$ cat src/rtl/mult_seq_8bits.sv
// Sequential 8x8 unsigned shift-and-add multiplier around the SomComp8bits ripple-carry adder.
// Optional build macro MULT_SEQ_ZERO_SKIP_EN: zero operands bypass CALC and finish in one cycle.

module SomComp8bits (
  output logic [7:0] S,
  output logic       Cout,
  input  logic [7:0] A,
  input  logic [7:0] B,
  input  logic       Cin
);
  logic [8:0] carry;

  always_comb begin
    carry[0] = Cin;
    S        = '0;
    for (int i = 0; i < 8; i++) begin
      S[i]       = A[i] ^ B[i] ^ carry[i];
      carry[i+1] = (A[i] & B[i]) | (carry[i] & (A[i] ^ B[i]));
    end
  end

  assign Cout = carry[8];
endmodule

// state | meaning
// IDLE  | waiting for start; P holds last product
// CALC  | eight add/shift iterations, busy=1
// DONE  | one-cycle done pulse, P just updated; start here chains the next operation
module mult_seq_8bits (
  input  logic        clk,
  input  logic        rst_n,
  input  logic        start,
  input  logic [7:0]  A,
  input  logic [7:0]  B,
  output logic [15:0] P,
  output logic        busy,
  output logic        done
);
  typedef enum logic [1:0] {ST_IDLE, ST_CALC, ST_DONE} state_t;

  state_t      state_q, state_d;
  logic [7:0]  m_q, m_d;
  logic [7:0]  acc_q, acc_d;
  logic [7:0]  q_q, q_d;
  logic        c_q, c_d;
  logic [3:0]  cnt_q, cnt_d;
  logic [15:0] p_q, p_d;

  logic [7:0]  sum;
  logic        cout;
  logic [7:0]  acc_add;
  logic        c_add;
  logic        load;

  SomComp8bits u_add (
    .S    (sum),
    .Cout (cout),
    .A    (acc_q),
    .B    (m_q),
    .Cin  (1'b0)
  );

  always_ff @(posedge clk or negedge rst_n) begin
    if (!rst_n) begin
      state_q <= ST_IDLE;
      m_q     <= '0;
      acc_q   <= '0;
      q_q     <= '0;
      c_q     <= 1'b0;
      cnt_q   <= '0;
      p_q     <= '0;
    end else begin
      state_q <= state_d;
      m_q     <= m_d;
      acc_q   <= acc_d;
      q_q     <= q_d;
      c_q     <= c_d;
      cnt_q   <= cnt_d;
      p_q     <= p_d;
    end
  end

  always_comb begin
    state_d = state_q;
    m_d     = m_q;
    acc_d   = acc_q;
    q_d     = q_q;
    c_d     = c_q;
    cnt_d   = cnt_q;
    p_d     = p_q;
    busy    = 1'b0;
    done    = 1'b0;
    load    = 1'b0;
    acc_add = acc_q;
    c_add   = 1'b0;

    case (state_q)
      ST_IDLE: begin
        load = start;
      end
      ST_CALC: begin
        busy = 1'b1;
        if (q_q[0]) begin
          acc_add = sum;
          c_add   = cout;
        end
        // Shift uses the post-add carry/accumulator so add and shift share one edge.
        {c_d, acc_d, q_d} = {c_add, acc_add, q_q} >> 1;
        cnt_d = cnt_q + 4'd1;
        if (cnt_q == 4'd7) begin
          p_d     = {acc_d, q_d};
          state_d = ST_DONE;
        end
      end
      ST_DONE: begin
        done    = 1'b1;
        load    = start;
        state_d = ST_IDLE;
      end
      default: state_d = ST_IDLE;
    endcase

    if (load) begin
      m_d     = A;
      q_d     = B;
      acc_d   = '0;
      c_d     = 1'b0;
      cnt_d   = '0;
      state_d = ST_CALC;
`ifdef MULT_SEQ_ZERO_SKIP_EN
      if ((A == 8'd0) || (B == 8'd0)) begin
        p_d     = '0;
        state_d = ST_DONE;
      end
`else
`endif
    end
  end

  assign P = p_q;
endmodule

$ cat config.mk
export PLATFORM = asap7
export DESIGN_NAME = mult_seq_8bits
export DESIGN_NICKNAME = d
export VERILOG_FILES = /design/src/rtl/mult_seq_8bits.sv
export SDC_FILE = /design/constraint.sdc
export NUM_CORES = 1
export LEC_CHECK = 0
export BUFFER_PORTS_ARGS = -buffer_cell BUFx2_ASAP7_75t_R
export CAP_MARGIN = 20
export CORE_ASPECT_RATIO = 0.75
export CORE_UTILIZATION = 40
export CORNER = BC
export DETAILED_ROUTE_END_ITERATION = 12
export PLACE_DENSITY = 0.62
export SLEW_MARGIN = 10
export SYNTH_ARGS = -nofsm -noshare
export SYNTH_HDL_FRONTEND = slang
export SYNTH_SLANG_ARGS = --single-unit
$ cat constraint.sdc
# times in ps, capacitances in fF
create_clock -name clk -period 400 [get_ports clk]
set_input_delay 80 -clock clk [delete_from_list [all_inputs] [get_ports clk]]
set_output_delay 80 -clock clk [all_outputs]
set_load 2 [all_outputs]
==> results of run 1 <==
[layer usage]
metal,up-vias,track usage [%],routed length (um)
M1,811,-,-
M2,1187,14.3,228
M3,137,12.1,277
M4,27,2.67,60
M5,0,2.27,22
M6,0,0,0
M7,-,0,0
[layout by cell type, fill, tap and decap left out, drive strengths merged]
cell type   n
AND2       11
AND3        7
AO21       28
AO32       16
BUF        43
DFFASRHQN  46
FA          7
INV        52
NAND2      16
NOR2        3
OA21       16
OA211       1
OAI21       3
OR2         1
OR3         3
OR4         1
TIEHI      46
XNOR2       2
[sequential cells by signal (all words and copies together) (netlist names)]
register  cells
P            16
acc_q         8
m_q           8
q_q           8
cnt_q         4
state_q       2
[stage by stage]
step	worst slack (ps)	utilization, %
finish	57.8	49.5
global route	38.4	49.5
CTS	53.4	49.5
detailed placement	60.8	48.4
global placement	69.2	48.4
floorplan	80.4	-
[critical path, stage by stage (launching register included)]
cell,delay [ps]
DFFASRHQNx1,55
NOR2x1,15
FAx1,17
INVx1,12
FAx1,17
INVx1,12
FAx1,16
INVx1,12
FAx1,16
INVx1,12
FAx1,16
INVx1,12
FAx1,17
INVx1,12
FAx1,36
NAND2x1,12
OA21x2,19
AO32x1,19
[power by group through the flow]
stage / Sequential [mW] / Combinational (mW) / Clock [mW]
floorplan: 0.335 / 0.447 / 0
global placement: 0.346 / 0.503 / 0
detailed placement: 0.347 / 0.506 / 0
CTS: 0.341 / 0.508 / 0.106
global route: 0.346 / 0.532 / 0.110
finish: 0.341 / 0.504 / 0.105
[cell families (layout without fill, tap and decap cells)]
logic type	after synthesis	after routing	share of synthesized area, %
XOR/XNOR	2	2	0.986
AO/OA/AOI/OAI	64	64	20.0
adder cells (fa/ha/maj)	7	7	4.39
AND/OR/NAND/NOR	42	42	11.4
buffers and inverters	60	95	9.50
other	1	46	0.134
flip-flops	46	46	53.6
[path summary, 6_finish.rpt]
path,slack (ps),cells past startpoint,to
worst max-delay path,58,17,acc_q[6]
max in group asynchronous,298,1,P[6]
worst min register to register,39,1,P[15]
worst min-delay path,39,1,P[15]
min in group asynchronous,59,1,P[9]
worst max register to register,58,17,acc_q[6]
[area by class of cell]
class / instances / area share [%]
inverter: 51 / 5.79
multi-input combinational: 115 / 30.8
sequential: 46 / 45.0
clock buffer: 7 / 1.99
timing repair buffer: 36 / 6.77
clock inverter: 1 / 0.226
tap: 56 / 4.21
tie: 46 / 5.19
==> out/results.ini, run 1 <==
[placed_design]
port-buffer-count=36
routabilityCongestion=0.530
dp.final_hpwl_um=424
placed_area_um2=37.9
placed_cells=350

[hold_path]
hp-class=reg -> reg
worstHoldStart=P[15]

[drt]
drc_errors=0
drtIter0Drc=78
antenna_left=0
first_pass_iters=3
via_per_inst=6.04
drt-total-wl_um=588
vias=2162
wl_per_cell_um=1.64

[logic_synthesis]
synth_top_area_share_pct=53.6
synth_common_cells=INVx1 (50), DFFASRHQNx1 (46), AO21x1 (22)
ys_seq_area_share_pct=53.6
synthArstFlopShare_pct=100
netlist_area_um2=32.5
synth_cell_types=22
synth-seq-cells=46
synth.yosys.warnings=1
ys_top_cells_by_area=DFFASRHQNx1 (54%), INVx1 (6.7%), AO21x1 (5.9%), AO32x1 (5.7%), OA21x2 (5.0%)
synth_ff_type=DFFASRHQNx1
synthCells=222
yosys.area.top_type=DFFASRHQNx1
syn_avg_cell_area_um2=0.147
synth.most_common_cell=INVx1

[floorplanning]
core_region_area_um2=78.4
die_area_um2=122
row_count=28
pin_count=37
initial_core_util_pct=41.5
die_width_um=12.4
die_y_um=9.81

[grt]
grt_max_degree=47
grt_pass1_vias=2094
grt_use_total_pct=6.37
grt_overflow=0
grt_pass1_wl_um=993

[clock_tree]
cts_tree=done
postCtsSetupBuffers=0
root_buffer=BUFx2
cts_buffer_depth=2
cts.clk_slew.worst_paths_ps=31
htree_levels=2
cts_sinks=46
clk_latency_ps=42
cts_buffers=5
post_cts_resized=0
ctsHoldBuffers=0

[setup_path]
critPathKind=reg -> reg
cp.arrival_ps=370
required_ps=428
crit_fanout=3
rr_startpoint=m_q[0]
worstSetupEndpointType=flip-flop
cp-start-kind=flip-flop
crit_start=m_q[0]

[power]
swShare_pct=38.2
p_leak_nw=16.6
p_int_mw=0.586
p_seq_share_pct=35.9
power.share.clock_pct=11.0
p_total_mw=0.949
powerDensity_nw_per_um2=24500
power_switching_mw=0.363
combPwrFrac_pct=53.1
ir_worst_vdd_mv=7.22

[sta]
fin_crit_ps=342
slew_viol_final=0
relSlewSlack_pct=46.8
grt_setup_unrepaired=no
holdWs_ps=38.6
worst_pin_slew_ps=170
max_freq_mhz=2920
setup_tns_ps=0
fin_worst_skew_ps=4.12
post-route-period-util_pct=85.6
hold_viol_final=0
setup_violations=0

[layout]
register_area_um2=17.4
drive_gt1_share_pct=27.5
antenna_cells=0
stdcell_count=358
multi_input_area_um2=12.0
area_growth_syn_to_layout_pct=19.2
fin_area_um2=38.8
fin_nets=327
fill_cells=435

[job]
cap_violations=0

[run_status]
outcome=complete, no violations

Note: power is estimated with default switching activity, not from simulation.
==> run 2, diff against run 1 <==
clock period = 440 ps   (was 400 ps; I/O delays follow)
==> run 2 against run 1 <==
  * Register-to-register slack better by 40 ps
  * Clock skew hardly changed
  * Total power decreased by 9.1%
  * Utilization unchanged
  * Sequential power decreased by 9.1%
  * Via count is 0.23% higher
  * Combinational power fell by 9.1%
  * Sequential share of layout area unchanged
  * Global-route usage barely moved
==> out/results.ini, run 2 (synthesized netlist as in run 1, its figures left out) <==
[setup_path]
critPathKind=reg -> reg
path_common_cell=FAx1
path_cells=NOR2x1 > FAx1 > INVx1 > FAx1 > INVx1 > FAx1 > INVx1 > FAx1 > INVx1 > FAx1 > INVx1 > FAx1 > INVx1 > FAx1 > NAND2x1 > OA21x2 > AO32x1
r2r-end=acc_q[6]
max_stage_delay_ps=55
reg2reg_slack_ps=98
cpMaxStageDelayCell=DFFASRHQNx1
cp_num_cells=17
r2r.worst_path.cells=17
required_ps=468
cp.arrival_ps=370
rr_startpoint=m_q[0]
cp-start-kind=flip-flop
worstSetupEndpointType=flip-flop
crit_fanout=3
critPathBufInv=6
cp_top_family=adder cells

[power]
p_leak_nw=16.6
ir_worst_vdd_mv=6.39
p_total_mw=0.863
powerDensity_nw_per_um2=22300

[hold_path]
worstHoldStart=P[15]
hp-class=reg -> reg
worstHoldEndpoint=P[15]
min_path_cells=1

[drt]
wl_per_cell_um=1.65
vias=2167
m2_length_um=230
first_pass_iters=3
dr_wl_m3_um=279
antenna_left=0
drtIter0Drc=84
drc_errors=0
via_per_inst=6.05
drt-total-wl_um=589
wl_m4_um=57

[placed_design]
routabilityCongestion=0.530
dp.final_hpwl_um=421
port-buffer-count=36
placed_cells=350
placed_area_um2=37.9

[floorplanning]
die_area_um2=122
die_width_um=12.4
row_count=28
initial_core_util_pct=41.5
die_y_um=9.81
core_region_area_um2=78.4
pin_count=37

[sta]
fin_worst_skew_ps=4.10
setup_tns_ps=0
relSlewSlack_pct=48.1
slew_viol_final=0
hold_viol_final=0
setup_violations=0
worst_pin_slew_ps=166
post-route-period-util_pct=77.8
fin_crit_ps=342
max_freq_mhz=2920
grt_setup_unrepaired=no
holdWs_ps=38.8

[layout]
register_area_um2=17.4
multi_input_area_um2=12.0
fin_nets=327
mostFrequentLayoutCell=INVx1
antenna_cells=0
mostFrequentLayoutCells=INVx1 (50), DFFASRHQNx1 (46), TIEHIx1 (46)
largest_register_ffs=16
area_growth_syn_to_layout_pct=19.2
stdcell_count=358
drive_gt1_share_pct=27.5
fin_area_um2=38.8
fill_cells=429

[clock_tree]
cts_buffer_depth=2
cts_buffers=5
ctsHoldBuffers=0
root_buffer=BUFx2
cts_tree=done
htree_levels=2
post_cts_resized=0
postCtsSetupBuffers=0
cts_sinks=46
clk_latency_ps=42
cts.clk_slew.worst_paths_ps=31

[grt]
grt_use_total_pct=6.35
grt_pass1_vias=2103
grt_pass1_wl_um=994
grt_overflow=0
grt_max_degree=47

[job]
cap_violations=0

[run_status]
outcome=complete, no violations

## run 2: cell counts in the layout (fill, tap and decap cells not counted)
Identical to the previous run, type by type.
## run 2: cell type report
cell class	instances	area share, %
clock inverter	1	0.226
inverter	51	5.79
tie	46	5.19
multi-input combinational	115	30.8
timing repair buffer	36	6.77
tap	56	4.21
clock buffer	7	1.99
sequential	46	45.0
## run 2: layer usage
| metal | up-vias | part of all wire (%) | GRT usage (%) |
|---|---|---|---|
| M1 | 812 | - | - |
| M2 | 1206 | 39 | 14.4 |
| M3 | 122 | 47 | 12.2 |
| M4 | 27 | 9.7 | 2.54 |
| M5 | 0 | 3.6 | 2.00 |
| M6 | 0 | 0 | 0 |
| M7 | - | 0 | 0 |
## run 2: how the worst max path moves through the flow
stage / slack, ps / end / startpoint
2_1_floorplan: 120 / acc_q[6] / acc_q[0]
3_3_place_gp: 109 / acc_q[6] / m_q[0]
3_5_place_dp: 102 / acc_q[6] / m_q[0]
4_1_cts: 94 / acc_q[6] / m_q[0]
5_1_grt: 79 / acc_q[6] / acc_q[0]
6_report: 98 / acc_q[6] / m_q[0]
## run 2: through the flow
stage	utilization [%]	setup slack (ps)
floorplan	-	120
global placement	48.4	109
detailed placement	48.4	102
CTS	49.5	93.8
global route	49.5	78.7
finish	49.5	97.6
## run 2: where the power goes
part | leakage (nW) | switching, mW | internal [mW]
Clock | 0.663 | 0.0519 | 0.0427
Combinational | 10.7 | 0.231 | 0.227
Sequential | 5.26 | 0.0466 | 0.263
Total | 16.6 | 0.330 | 0.533
